## config.mk

```make
export PLATFORM = ihp-sg13g2
export DESIGN_NAME = phy_link_monitor
export DESIGN_NICKNAME = d
export VERILOG_FILES = /design/src/rtl/phy_pkg.sv /design/src/rtl/sat_debounce.sv /design/src/rtl/phy_link_monitor.sv
export SDC_FILE = /design/constraint.sdc
export NUM_CORES = 1
export LEC_CHECK = 0
export BUFFER_PORTS_ARGS = -buffer_cell sg13g2_buf_1
export CORE_MARGIN = 24
export CORE_UTILIZATION = 55
export CTS_CLUSTER_SIZE = 8
export DETAILED_ROUTE_END_ITERATION = 6
export GPL_TIMING_DRIVEN = 0
export PLACE_DENSITY = 0.84
export SLEW_MARGIN = 25
export SYNTH_ARGS = -nofsm -noshare
export SYNTH_HDL_FRONTEND = slang
export SYNTH_HIERARCHICAL = 1
export SYNTH_SLANG_ARGS = --single-unit
```

## constraint.sdc

```tcl
create_clock -name CLK -period 3.7 [get_ports CLK]
set_input_delay 0.74 -clock CLK [delete_from_list [all_inputs] [get_ports CLK]]
set_output_delay 0.74 -clock CLK [all_outputs]
set_load 0.005 [all_outputs]
```

## src/rtl/phy_pkg.sv

```systemverilog
// Shared constants for the PHY link monitor: BMSR bit positions, FSM state
// encoding and the saturating counter helper.
package phy_pkg;

  localparam int unsigned BMSR_LINK   = 2;
  localparam int unsigned BMSR_RFAULT = 4;
  localparam int unsigned BMSR_ANDONE = 5;

  localparam logic [1:0] ST_WAIT_SETUP = 2'd0;
  localparam logic [1:0] ST_WAIT_POLL  = 2'd1;
  localparam logic [1:0] ST_REQ        = 2'd2;
  localparam logic [1:0] ST_EVAL       = 2'd3;

  function automatic logic [7:0] sat_inc8(input logic [7:0] value);
    if (value == 8'hFF) begin
      return 8'hFF;
    end else begin
      return value + 8'd1;
    end
  endfunction

endpackage

```

## src/rtl/sat_debounce.sv

```systemverilog
// Link-bit debouncer: counts consecutive samples that disagree with the
// published link state and toggles it once DEBOUNCE of them have been seen.
module sat_debounce
  import phy_pkg::*;
#(
  parameter logic [2:0] DEBOUNCE = 3'd3
) (
  input  logic       CLK,
  input  logic       RST,
  input  logic       sample_valid,
  input  logic       sample_bit,
  output logic       link_up,
  output logic       link_change,
  output logic [7:0] drop_count
);

  logic [2:0] agree_r;
  logic [2:0] agree_next;

  assign agree_next = agree_r + 3'd1;

  // Agree counter, link state, one-cycle change pulse and saturating drop count.
  always_ff @(posedge CLK) begin
    if (RST) begin
      agree_r     <= 3'd0;
      link_up     <= 1'b0;
      link_change <= 1'b0;
      drop_count  <= 8'd0;
    end else begin
      link_change <= 1'b0;
      if (sample_valid) begin
        if (sample_bit == link_up) begin
          agree_r <= 3'd0;
        end else if (agree_next == DEBOUNCE) begin
          agree_r     <= 3'd0;
          link_up     <= ~link_up;
          link_change <= 1'b1;
          if (link_up) begin
            drop_count <= sat_inc8(drop_count);
          end
        end else begin
          agree_r <= agree_next;
        end
      end
    end
  end

endmodule

```

## src/rtl/phy_link_monitor.sv

```systemverilog
// Paces periodic PHY status reads, captures the returned BMSR word and
// publishes debounced link state, fault/AN flags and a stale-data indication.
module phy_link_monitor
  import phy_pkg::*;
#(
  parameter logic [19:0] POLL_PERIOD = 20'd1000000,
  parameter logic [15:0] TIMEOUT     = 16'd50000,
  parameter logic [2:0]  DEBOUNCE    = 3'd3,
  parameter logic [3:0]  LINK_BIT    = 4'(BMSR_LINK)
) (
  input  logic        CLK,
  input  logic        RST,
  input  logic        mdio_ready,
  input  logic [15:0] rd_data,
  input  logic        rd_valid,
  output logic        poll_req,
  output logic        link_up,
  output logic        an_done,
  output logic        remote_fault,
  output logic        link_change,
  output logic [7:0]  drop_count,
  output logic        stale
);

  localparam logic [19:0] POLL_LAST    = POLL_PERIOD - 20'd1;
  localparam logic [15:0] TIMEOUT_LAST = TIMEOUT - 16'd1;

  logic [1:0]  state_r;
  logic [19:0] period_cnt_r;
  logic [15:0] timeout_cnt_r;
  logic [15:0] sample_r;
  logic        sample_valid;
  logic        sample_unused;

  // Only the link, fault and AN bits of the captured word are consumed.
  assign sample_unused = ^sample_r;
  assign sample_valid  = (state_r == ST_EVAL) && mdio_ready;

  // Poll FSM; losing mdio_ready takes priority over every state.
  always_ff @(posedge CLK) begin
    if (RST) begin
      state_r       <= ST_WAIT_SETUP;
      period_cnt_r  <= 20'd0;
      timeout_cnt_r <= 16'd0;
      sample_r      <= 16'd0;
      poll_req      <= 1'b0;
      an_done       <= 1'b0;
      remote_fault  <= 1'b0;
      stale         <= 1'b0;
    end else if (!mdio_ready) begin
      state_r       <= ST_WAIT_SETUP;
      period_cnt_r  <= 20'd0;
      timeout_cnt_r <= 16'd0;
      poll_req      <= 1'b0;
    end else begin
      case (state_r)
        ST_WAIT_SETUP: begin
          state_r      <= ST_WAIT_POLL;
          period_cnt_r <= 20'd0;
        end
        ST_WAIT_POLL: begin
          if (period_cnt_r == POLL_LAST) begin
            state_r       <= ST_REQ;
            poll_req      <= 1'b1;
            period_cnt_r  <= 20'd0;
            timeout_cnt_r <= 16'd0;
          end else begin
            period_cnt_r <= period_cnt_r + 20'd1;
          end
        end
        ST_REQ: begin
          // A read returned on the final timeout cycle is still accepted.
          if (rd_valid) begin
            sample_r      <= rd_data;
            poll_req      <= 1'b0;
            timeout_cnt_r <= 16'd0;
            state_r       <= ST_EVAL;
          end else if (timeout_cnt_r == TIMEOUT_LAST) begin
            stale         <= 1'b1;
            poll_req      <= 1'b0;
            timeout_cnt_r <= 16'd0;
            period_cnt_r  <= 20'd0;
            state_r       <= ST_WAIT_POLL;
          end else begin
            timeout_cnt_r <= timeout_cnt_r + 16'd1;
          end
        end
        ST_EVAL: begin
          an_done      <= sample_r[BMSR_ANDONE];
          remote_fault <= sample_r[BMSR_RFAULT];
          stale        <= 1'b0;
          period_cnt_r <= 20'd0;
          state_r      <= ST_WAIT_POLL;
        end
        default: begin
          state_r  <= ST_WAIT_SETUP;
          poll_req <= 1'b0;
        end
      endcase
    end
  end

  sat_debounce #(
    .DEBOUNCE(DEBOUNCE)
  ) u_debounce (
    .CLK         (CLK),
    .RST         (RST),
    .sample_valid(sample_valid),
    .sample_bit  (sample_r[LINK_BIT]),
    .link_up     (link_up),
    .link_change (link_change),
    .drop_count  (drop_count)
  );

endmodule

```

# == After elaboration in Yosys (flattened, before gate mapping) ==
# Index checks and enable logic that the tools add are counted.
# word_totals
reg_bits,61
inputBits,20
output_inout_bits,14
elab_cells,71
# classes
addsub,4
eq_ne,12
muxes,23
bitwise_logic,4
reduce_logical,16
# ops
operator,n
2-to-1 mux 20 bit,3
case mux 20 bit (3 select lines),1
2-to-1 mux 16 bit,3
case mux 16 bit (2 select lines),1
"adder 20 x 1 -> 20 bit, second input constant",1
"equality test 20 bit, second input constant",1
"adder 16 x 1 -> 16 bit, second input constant",1
"equality test 16 bit, second input constant",1
AND reduction 3 bit,3
"adder 8 x 1 -> 8 bit, second input constant",1
"equality test 8 bit, second input constant",1
2-to-1 mux 8 bit,1
AND reduction 2 bit,4
AND reduction 4 bit,2
2-to-1 mux 1 bit,6
2-to-1 mux 2 bit,3
2-to-1 mux 3 bit,2
"!= test 2 bit, second input constant",3
case mux 2 bit (3 select lines),1
"equality test 2 bit, second input constant",2
inverter 1 bit,4
case mux 1 bit (2 select lines),2
nonzero test 2 bit,2
OR reduction 2 bit,2
8 further kinds,8

# == Logic depth before layout (Yosys ltp) ==
# Gate-level depths: netlist (run 1).
# depth
ltp_word,4
ltp_mapped,8
depth_no_buf,5

# == Modules after synthesis ==
# The synthesis (run 1) kept the hierarchy.
# modules_own_cells
mod,instances,cells_per_inst,area_each_um2,seq_area_each_um2
phy_link_monitor,1,357,5305.3,2204.5
sat_debounce,1,75,1248.2,636.9

# == Worst setup path before layout (run 1) ==
# OpenSTA, ideal clock, no wires.
# synth_timing
kind,input to register
from,input port mdio_ready
to,register u_debounce.drop_count[6]
setup_time_ns,0.126
arrival_time_ns,1.585
t_required_ns,3.574
setup_slack_ns,1.989
path_stages,6
path_buffers,1
path_cell_list,and3_1 -> buf_1 -> nand2b_2 -> nor4_2 -> and4_1 -> nor3_1
# synth_between
elab_chain_len,2
# synth_lines
item,line,text
from (decl),phy_link_monitor.sv:13,"input logic mdio_ready,"
logical AND 1 bit,phy_link_monitor.sv:37,assign sample_valid = (state_r == ST_EVAL) && mdio_ready;
via sample_valid,phy_link_monitor.sv:32,logic sample_valid;
AND reduction 4 bit (no line),n/a,
to (signal assigned),sat_debounce.sv:39,drop_count <= sat_inc8(drop_count);
to (decl),sat_debounce.sv:14,output logic [7:0] drop_count
# The timed path passes the listed nets, and every way through them passes these cells.
# A chain may end at the register's enable or synchronous reset.

# == Worst setup path in the final report (run 1) ==
# layout_timing
from,register timeout_cnt_r[1]
to,register period_cnt_r[16]
# layout_between
elab_chain_len,3
# layout_lines
item,line,text
from (decl),phy_link_monitor.sv:30,logic [15:0] timeout_cnt_r;
from (signal assigned),phy_link_monitor.sv:85,timeout_cnt_r <= timeout_cnt_r + 16'd1;
equality test 16 bit,phy_link_monitor.sv:78,end else if (timeout_cnt_r == TIMEOUT_LAST) begin
!= test 2 bit (no line),n/a,
AND reduction 2 bit (no line),n/a,
to (signal assigned),phy_link_monitor.sv:68,period_cnt_r <= period_cnt_r + 20'd1;
to (decl),phy_link_monitor.sv:29,logic [19:0] period_cnt_r;
# No other way between the ends.

==> results of run 1 <==
worst min-delay path: cells and delay by family, from the launching register on:
family,cells,cell delay [ns]
compound gates,1,0.05
flops,1,0.18
simple gates,1,0.04
sequential cells by signal, summed over array words and instances, names as in the netlist:
signal	flops
u_debounce/agree_r	3
u_debounce/link_up	1
poll_req	1
u_debounce/link_change	1
an_done	1
stale	1
period_cnt_r	20
state_r	2
timeout_cnt_r	16
sample_r	3
remote_fault	1
u_debounce/drop_count	8
power by group through the flow:
| stage | clock (uW) | combinational (uW) | sequential (uW) |
|---|---|---|---|
| after global routing | 555 | 39.9 | 850 |
| final | 511 | 35.0 | 851 |
| after floorplan | 0 | 22.2 | 859 |
| after detailed placement | 0 | 33.7 | 859 |
| after global placement | 0 | 30.3 | 859 |
| after CTS | 523 | 33.8 | 851 |
through the flow:
stage | util | setup WS [ns]
2_1_floorplan | - | 1.99
3_3_place_gp | 0.616 | 1.62
3_5_place_dp | 0.629 | 1.53
4_1_cts | 0.666 | 1.84
5_1_grt | 0.666 | 1.68
6_report | 0.666 | 1.81
per-layer routing:
metal	GRT usage	up-vias	wire length, um
Metal2	0.187	1472	6110
Metal1	-	1763	-
Metal4	0.000560	2	673
Metal3	0.103	117	5120
Metal5	0	-	19
cell type report:
class                   instances  area, um2
multi-input cells             324       3360
fillers                       562       3850
plain buffers                  26        220
tie cells                      58        421
flip-flops and latches         58       2840
repair buffers                 41        298
clock inverters                 6       32.7
inverters                      22        120
clock buffers                  17        392
synth_stat cells (all sizes together):
library cell	instances
a21o	6
a21oi	49
a221oi	8
a22oi	2
and2	5
and3	8
and4	6
buf	26
dfrbpq	58
inv	22
mux2	26
nand2	40
nand2b	19
nand3	36
nand3b	3
nand4	15
nor2	18
nor2b	16
nor3	40
nor4	7
o21ai	7
or2	5
or4	6
tiehi	2
xnor2	1
xor2	1
final timing paths:
path         slack [ns]                           from                            end
max                1.81  timeout_cnt_r[1]$_SDFFE_PP0P_  period_cnt_r[16]$_SDFFE_PP0P_
max reg2reg        1.81  timeout_cnt_r[1]$_SDFFE_PP0P_  period_cnt_r[16]$_SDFFE_PP0P_
min                0.30       sample_r[5]$_SDFFE_PP0P_           an_done$_SDFFE_PP0P_
min reg2reg        0.30       sample_r[5]$_SDFFE_PP0P_           an_done$_SDFFE_PP0P_
cells by family (layout without fill, tap and decap cells):
| family | after synthesis | in the layout | share of synthesized area |
|---|---|---|---|
| AO/OA/AOI/OAI | 72 | 72 | 0.110 |
| XOR/XNOR | 2 | 2 | 0.00443 |
| buffers and inverters | 48 | 112 | 0.0518 |
| flip-flops | 58 | 58 | 0.434 |
| multiplexers | 26 | 26 | 0.0723 |
| other | 2 | 58 | 0.00221 |
| AND/OR/NAND/NOR | 224 | 224 | 0.326 |
==> impl_metrics.csv, run 1 <==
group,metric,value,unit
outcome,status,"complete, but fails checks",
outcome,violations,"max-fanout violations",
run,max_cap_viol_count,0,
power_and_ir_drop,comb_power_share,0.025,
sta,worstMarginPinSlew,0.477,ns
clocking,cts_tree,"done",
place,placedCellCount,529,
floorplan,taps,0,
layout,antenna_cells,0,
global_route,track_usage,0.0701,
floorplan,floorplan.rows,28,
detailed_routing,routed_wl,11900,um
clocking,postCtsResizedCells,0,
detailed_routing,vias,3354,
floorplan,io_pins,34,
sta,rsz0062_at_grt,"false",
clocking,clockBufferDepth,2,
layout,area_delta_synth_final,17.2,%
sta,slew_viol_final,0,
synth,syn_area,6550,um2
power_and_ir_drop,ir_drop,0.00345,V
sta,hold_violations,0,
setup_path,max_stage_delay,0.41,ns
clocking,cts.sinks,58,
sta,post-route-period-util,0.510,
setup_path,crit_top_cell,"nand4_1",
place,numPortBuffers,20,
global_route,grt_max_degree,17,
layout,drive_gt1_frac,0.0598,
hold_path,hold_class,"flip-flop to flip-flop",
clocking,clk_pin_slew,0.03,ns
clocking,htree_levels,4,
layout,nNetsFinal,568,
sta,timing.slew.headroom,0.810,
synth,synth-seq-cells,58,
floorplan,die_x,157,um
detailed_routing,wl_per_cell,21.6,um
power_and_ir_drop,p_sw,208,uW
sta,setup_viol,0,
clocking,cts_hold_buf,0,
setup_path,cp-start-kind,"flip-flop",
floorplan,start_util,0.568,
layout,final_cells,552,
setup_path,crit_type,"flip-flop to flip-flop",
sta,setup-tns-final,0,ns
hold_path,hold_path_depth,2,
synth,ys_seq_area_frac,0.434,
sta,finalClockSkew,0.00792,ns
power_and_ir_drop,p_leak,0.279,uW
setup_path,crit_path_end_kind,"flip-flop",
synth,synth.largest_area_cell,"dfrbpq_1",
synth,ys_top_cells_by_area,"dfrbpq_1 (43%), mux2_1 (6.9%), a21oi_1 (6.8%)",
power_and_ir_drop,power_frac_seq,0.609,
floorplan,die-area,24700,um2
layout,final_cell_mix,"buf_1 (61), dfrbpq_1 (58), tiehi (58)",
synth,synth_cells,432,
global_route,antenna_found_initial,0,
global_route,grt_pass1_vias,3299,
clocking,numCtsBuffers,17,
global_route,overflow,0,
power_and_ir_drop,clock_power_share,0.366,
power_and_ir_drop,internal-power,1190,uW
place,placed_area,7260,um2
global_route,grt_pass1_wl,19900,um
synth,synth.distinct_cells,34,
synth,yosysWarnings,4,
synth,avgSynthCellArea,15.2,um2
layout,layout_commonest_cell,"buf_1",
detailed_routing,drt_first_pass_iters,4,
detailed_routing,drc,0,
clocking,cts_root_buf,"buf_4",
setup_path,critPathBufInv,3,
floorplan,die_y,157,um
floorplan,core,11500,um2
place,dp_hpwl,8880,um
sta,max_freq,0.530,GHz
setup_path,worst-endpoint-required,3.90,ns
power_and_ir_drop,powerDensity,182,nW/um2
setup_path,path_depth,8,
setup_path,critPathArrivalTime,2.09,ns
setup_path,ff2ff_path_depth,8,
setup_path,cpMaxStageDelayCell,"nand4_1",
power_and_ir_drop,finalPower,1400,uW
clocking,clk_latency,0.33,ns
synth,synth_top_area_frac,0.434,
clocking,post-cts-setup-buffers,0,
place,place.gp.congestion,0.474,
detailed_routing,antenna_left,0,
setup_path,critical-path-top-delay-family,"simple AND/OR/NAND/NOR gates",
power_and_ir_drop,p_sw_frac,0.149,
sta,timing.hold.ws,0.302,ns
setup_path,critPathMaxFanout,8,
setup_path,path_cells,"nand4_1 -> nor4_2 -> nand3b_1 -> buf_4 -> buf_8 -> buf_1 -> nand4_1 -> nand3_1",
detailed_routing,viasPerCell,6.08,
sta,period_minus_slack,1.89,ns
layout,final_area,7680,um2
detailed_routing,initialDrtViolationCount,182,
sta,fanout_violations,1,
(Power assumes the default switching activity.)
==> run 2: changes to the inputs <==
- ABC_AREA: not set -> 1
- PLACE_DENSITY: 0.84 -> 0.85
- clock period: 3.7 -> 1.9 ns (I/O delays scaled with it)
==> impl_metrics.csv, run 2 <==
group,metric,value,unit
outcome,status,"complete, but fails checks",
outcome,violations,"max-fanout violations",
power_and_ir_drop,powerDensity,418,nW/um2
sta,setup-tns-final,0,ns
synth,synth_top_area_frac,0.523,
sta,setup_ws,0.198,ns
hold_path,hold_path_depth,3,
power_and_ir_drop,ir_drop,0.00527,V
detailed_routing,antenna_left,0,
place,place.gp.congestion,0.506,
hold_path,whs_endpoint,"sample_r[2]$_SDFFE_PP0P_",
floorplan,core,9390,um2
clocking,numCtsBuffers,17,
sta,slew_viol_final,0,
floorplan,die_x,147,um
sta,finalClockSkew,0.00338,ns
layout,regMostFlops,"period_cnt_r",
run,max_cap_viol_count,0,
place,numPortBuffers,20,
sta,post-route-period-util,0.896,
sta,rsz0062_at_grt,"false",
synth,synth.largest_area_cell,"dfrbpq_1",
layout,multi_input_area,2220,um2
detailed_routing,viasPerCell,5.62,
detailed_routing,drc,0,
detailed_routing,drt_first_pass_iters,4,
floorplan,die_y,147,um
floorplan,io_pins,34,
global_route,grt_max_degree,17,
synth,ys_top_cells_by_area,"dfrbpq_1 (52%), nor2_1 (6.0%), nand2_1 (5.7%)",
layout,area_delta_synth_final,18.9,%
layout,ff_latch_area,2840,um2
sta,setup_viol,0,
synth,synth.distinct_cells,30,
setup_path,cp-start-kind,"flip-flop",
layout,final_cells,471,
layout,final_cell_mix,"inv_1 (61), dfrbpq_1 (58), tiehi (58)",
hold_path,hold_start,"rd_data[2]",
global_route,overflow,0,
detailed_routing,wl_metal4,528,um
detailed_routing,wl_metal3,3800,um
global_route,grt_pass1_wl,14900,um
floorplan,start_util,0.579,
place,place_ws,-0.00866,ns
sta,max_freq,0.587,GHz
sta,hold_violations,0,
floorplan,taps,0,
setup_path,crit_path_end_kind,"flip-flop",
synth,yosysWarnings,4,
global_route,track_usage,0.0605,
sta,fanout_violations,1,
detailed_routing,initialDrtViolationCount,271,
synth,avgSynthCellArea,14.9,um2
setup_path,r2r_end,"u_debounce/drop_count[6]$_SDFFE_PP0P_",
synth,syn_area,5440,um2
layout,drive_gt1_frac,0.0934,
synth,synth-seq-cells,58,
synth,ys_seq_area_frac,0.523,
global_route,grt_pass1_vias,2613,
floorplan,die-area,21700,um2
sta,worstMarginPinSlew,0.589,ns
sta,period_minus_slack,1.70,ns
clocking,clk_latency,0.33,ns
sta,timing.slew.headroom,0.765,
setup_path,ff2ff_path_depth,11,
clocking,clockBufferDepth,2,
clocking,cts_tree,"done",
clocking,post-cts-setup-buffers,0,
floorplan,floorplan.rows,25,
detailed_routing,wl_per_cell,19.2,um
hold_path,hold_class,"input pin to flip-flop",
clocking,htree_levels,4,
setup_path,critPathArrivalTime,1.91,ns
setup_path,cp-startpoint,"state_r[1]$_SDFFE_PP0P_",
place,dp_hpwl,6930,um
clocking,cts.sinks,58,
layout,antenna_cells,0,
synth,synthTopCellsByCount,"dfrbpq_1 (58), inv_1 (55), nor2_1 (45)",
clocking,cts_hold_buf,0,
setup_path,worst-endpoint-required,2.11,ns
layout,nNetsFinal,487,
layout,largest_register_ffs,20,
clocking,clk_pin_slew,0.03,ns
clocking,postCtsResizedCells,0,
synth,ys.flop_type,"dfrbpq_1",
power_and_ir_drop,p_leak,0.212,uW
synth,synthMostInstantiatedCell,"dfrbpq_1",
layout,layout_commonest_cell,"inv_1",
setup_path,r2r-start,"state_r[1]$_SDFFE_PP0P_",
setup_path,critPathMaxFanout,8,
global_route,antenna_found_initial,0,
setup_path,reg2reg_slack,0.20,ns
layout,nFillCells,451,
detailed_routing,routed_wl,9050,um
detailed_routing,vias,2647,
place,placedCellCount,448,
layout,top_regs,"period_cnt_r: 20 flops, timeout_cnt_r: 16 flops, u_debounce/drop_count: 8 flops",
setup_path,crit_type,"flip-flop to flip-flop",
clocking,cts_root_buf,"buf_4",
detailed_routing,metal2_length,4720,um
synth,synth_cells,365,
run 2: logic make-up (layout without fill, tap and decap cells):
logic type,after synthesis,after routing,share of synthesized area
flops,58,58,0.523
simple gates,174,174,0.280
other cells,2,58,0.00267
compound gates,64,64,0.113
xor+xnor,6,6,0.0160
buf+inv,61,111,0.0657
run 2: metrics by stage:
step           power [uW]  hold slack (ns)  cell area (um2)  utilization
2_1_floorplan        1710            0.267             5840            -
3_3_place_gp         1720            0.271             5990        0.638
3_5_place_dp         1720            0.286             6040        0.643
4_1_cts              2720            0.209             6460        0.689
5_1_grt              2780            0.190             6460        0.689
6_report             2700            0.215             6460        0.689
run 2: area by class of cell:
type	instances	area share
plain buffers	3	0.00505
clock inverters	6	0.00505
tie cells	58	0.0651
flip-flops and latches	58	0.440
repair buffers	27	0.0303
clock buffers	17	0.0606
inverters	58	0.0502
multi-input cells	244	0.344
run 2: how the worst max path moves through the flow:
stage / end / slack (ns) / depth (start not counted)
5_1_grt: u_debounce/drop_count[0]$_SDFFE_PP0P_ / 0.05 / 10
6_report: u_debounce/drop_count[6]$_SDFFE_PP0P_ / 0.20 / 11
3_3_place_gp: u_debounce/drop_count[6]$_SDFFE_PP0P_ / 0.14 / 11
4_1_cts: u_debounce/drop_count[0]$_SDFFE_PP0P_ / 0.23 / 10
3_5_place_dp: u_debounce/drop_count[6]$_SDFFE_PP0P_ / -0.009 / 12
2_1_floorplan: u_debounce/drop_count[6]$_SDFFE_PP0P_ / 0.42 / 10
run 2: routing by layer:
layer	global-route usage	up-vias	share of wire
Metal3	0.0903	91	0.42
Metal4	0.00339	0	0.058
Metal1	-	1386	-
Metal2	0.157	1170	0.52
Metal5	0	-	0
run 2: worst max-delay path: stages, from the launching register on:
cell	delay [ns]
dfrbpq_1	0.20
inv_1	0.05
nor3_1	0.48
inv_4	0.10
nor2_2	0.08
nand2_2	0.10
nor2b_2	0.09
buf_1	0.18
nand3_1	0.14
nand2_1	0.06
nand2_1	0.06
nor2_1	0.06
run 2: report_power, final:
| part | total (uW) | internal, uW | switching [uW] |
|---|---|---|---|
| sequential | 1660 | 1660 | 1.94 |
| clock | 989 | 642 | 347 |
| combinational | 53.1 | 10.8 | 42.2 |
==> run 3: changes to the inputs <==
- ABC_CLOCK_PERIOD_IN_PS: not set -> 1900
- CORE_UTILIZATION: 55 -> 45
- PLACE_DENSITY: 0.85 -> 0.73
- SYNTH_HIERARCHICAL: 1 -> not set
==> impl_metrics.csv, run 3 <==
group,metric,value,unit
floorplan,io_pins,34,
sta,setup-tns-final,0,ns
floorplan,core,11500,um2
layout,area_delta_synth_final,19.1,%
layout,top_regs,"period_cnt_r: 20 flops, timeout_cnt_r: 16 flops, u_debounce.drop_count: 8 flops",
setup_path,cp-startpoint,"timeout_cnt_r[7]$_SDFFE_PP0P_",
setup_path,crit_path_end,"period_cnt_r[12]$_SDFFE_PP0P_",
power_and_ir_drop,internal-power,2310,uW
place,place.gp.congestion,0.491,
detailed_routing,wl_metal3,3640,um
sta,rsz0062_at_grt,"false",
global_route,antenna_found_initial,0,
setup_path,ff2ff_path_depth,11,
detailed_routing,viasPerCell,5.33,
floorplan,die-area,24600,um2
layout,final_util,0.553,
global_route,track_usage,0.0499,
layout,nFillCells,628,
place,numPortBuffers,20,
layout,final_cell_mix,"inv_1 (59), dfrbpq_1 (58), tiehi (58)",
setup_path,cp-start-kind,"flip-flop",
layout,drive_gt1_frac,0.0804,
global_route,grt_pass1_vias,2539,
detailed_routing,initialDrtViolationCount,139,
power_and_ir_drop,comb_power_share,0.018,
layout,largest_register_ffs,20,
sta,fanout_violations,1,
setup_path,reg2reg_slack,0.25,ns
clocking,cts_tree,"done",
synth,synthMostInstantiatedCell,"dfrbpq_1",
clocking,cts_root_buf,"buf_4",
synth,ys.flop_type,"dfrbpq_1",
sta,timing.slew.headroom,0.876,
sta,hold_violations,0,
detailed_routing,wl_per_cell,17.8,um
clocking,cts.sinks,58,
layout,multi_input_area,2120,um2
detailed_routing,vias,2453,
detailed_routing,routed_wl,8180,um
sta,max_freq,0.606,GHz
clocking,htree_levels,4,
floorplan,floorplan.rows,28,
place,dp_hpwl,6310,um
global_route,grt_max_degree,17,
floorplan,start_util,0.464,
clocking,cts_hold_buf,0,
clocking,postCtsResizedCells,0,
detailed_routing,antenna_left,0,
synth,synth_top_area_frac,0.533,
power_and_ir_drop,power_frac_seq,0.613,
setup_path,critPathArrivalTime,1.85,ns
sta,finalClockSkew,0.00332,ns
setup_path,r2r-start,"timeout_cnt_r[7]$_SDFFE_PP0P_",
power_and_ir_drop,p_leak,0.347,uW
sta,setup_viol,0,
layout,antenna_cells,0,
setup_path,r2r_end,"period_cnt_r[12]$_SDFFE_PP0P_",
outcome,status,"complete, but fails checks",
run,max_cap_viol_count,0,
synth,yosysWarnings,1,
synth,synthTopCellsByCount,"dfrbpq_1 (58), inv_1 (53), nand2_1 (43), nor2_1 (43), a21oi_1 (33)",
hold_path,hold_class,"input pin to flip-flop",
floorplan,die_y,157,um
power_and_ir_drop,p_sw_frac,0.146,
setup_path,critPathMaxFanout,8,
clocking,clk_latency,0.33,ns
synth,avgSynthCellArea,15.0,um2
detailed_routing,metal2_length,4470,um
synth,synth.largest_area_cell,"dfrbpq_1",
floorplan,taps,0,
synth,synth-seq-cells,58,
clocking,numCtsBuffers,17,
layout,layout_commonest_cell,"inv_1",
synth,ys_seq_area_frac,0.533,
sta,slew_viol_final,0,
synth,synth.distinct_cells,30,
floorplan,die_x,157,um
detailed_routing,drt_first_pass_iters,4,
layout,ff_latch_area,2840,um2
clocking,clk_pin_slew,0.03,ns
synth,ys_top_cells_by_area,"dfrbpq_1 (53%), nand2_1 (5.9%), nor2_1 (5.9%)",
synth,synth_cells,355,
power_and_ir_drop,clock_power_share,0.368,
detailed_routing,drc,0,
synth,syn_area,5330,um2
setup_path,crit_type,"flip-flop to flip-flop",
outcome,violations,"max-fanout violations",
clocking,post-cts-setup-buffers,0,
setup_path,crit_path_end_kind,"flip-flop",
layout,regMostFlops,"period_cnt_r",
clocking,clockBufferDepth,2,
sta,worstMarginPinSlew,0.310,ns
power_and_ir_drop,p_sw,394,uW
global_route,grt_pass1_wl,14000,um
detailed_routing,wl_metal4,71,um
setup_path,worst-endpoint-required,2.10,ns
global_route,overflow,0,
power_and_ir_drop,ir_drop,0.00535,V
sta,post-route-period-util,0.869,
power_and_ir_drop,powerDensity,426,nW/um2
layout,nNetsFinal,476,
sta,period_minus_slack,1.65,ns
## run 3: how the worst min path moves through the flow
stage                                          to  cells after the start                          start  slack (ns)
global route             sample_r[2]$_SDFFE_PP0P_                      3                     rd_data[2]        0.22
finish                   sample_r[2]$_SDFFE_PP0P_                      3                     rd_data[2]        0.22
floorplan           period_cnt_r[13]$_SDFFE_PP0P_                      2  period_cnt_r[13]$_SDFFE_PP0P_        0.26
detailed placement      remote_fault$_SDFFE_PP0P_                      2       sample_r[4]$_SDFFE_PP0P_        0.28
global placement             an_done$_SDFFE_PP0P_                      2       sample_r[5]$_SDFFE_PP0P_        0.28
CTS                      sample_r[2]$_SDFFE_PP0P_                      3                     rd_data[2]        0.22
## run 3: power groups by stage
stage,Combinational [uW],Clock (uW),Sequential (uW)
global route,57.5,1080,1660
finish,49.3,996,1660
detailed placement,47.3,0,1670
floorplan,33.7,0,1670
CTS,47.6,1010,1660
global placement,45.5,0,1670
## run 3: cells by family after synthesis
group                     Yosys count  synth area share
AOI/OAI and AO/OA                  59             0.106
xor gates and xnor gates            5            0.0136
buffers and inverters              60            0.0668
DFF                                58             0.533
other                               1           0.00136
and+or+nand+nor                   172             0.279
## run 3: metal layers
| layer | share of wire | track usage |
|---|---|---|
| Metal2 | 0.55 | 0.128 |
| Metal4 | 0.0087 | 0 |
| Metal5 | 0 | 0 |
| Metal3 | 0.44 | 0.0776 |
## run 3: worst max-delay path, stage by stage, from the launching register on
cell      delay [ns]
dfrbpq_1        0.18
inv_1           0.09
nand4_1         0.14
nor2_1          0.08
nand3_1         0.12
nand2b_1        0.11
nand2_1         0.10
inv_2           0.11
o21ai_1         0.19
buf_2           0.14
buf_1           0.18
a221oi_1        0.08
## run 3: through the flow
stage | setup slack [ns] | total power [uW] | hold slack (ns) | cells | area, um2
5_1_grt | 0.0822 | 2800 | 0.216 | 460 | 6350
3_3_place_gp | 0.260 | 1720 | 0.276 | 432 | 5890
4_1_cts | 0.209 | 2720 | 0.218 | 460 | 6350
3_5_place_dp | 0.214 | 1720 | 0.279 | 437 | 5920
6_report | 0.249 | 2700 | 0.223 | 460 | 6350
2_1_floorplan | 0.478 | 1710 | 0.264 | 412 | 5740
## run 3: cell type report
cell class	instances	share of cell area
inverter	55	0.0477
multi-input combinational	236	0.334
clock buffer	17	0.0617
buffer	5	0.00829
timing repair buffer	25	0.0286
sequential	58	0.448
clock inverter	6	0.00515
tie	58	0.0663
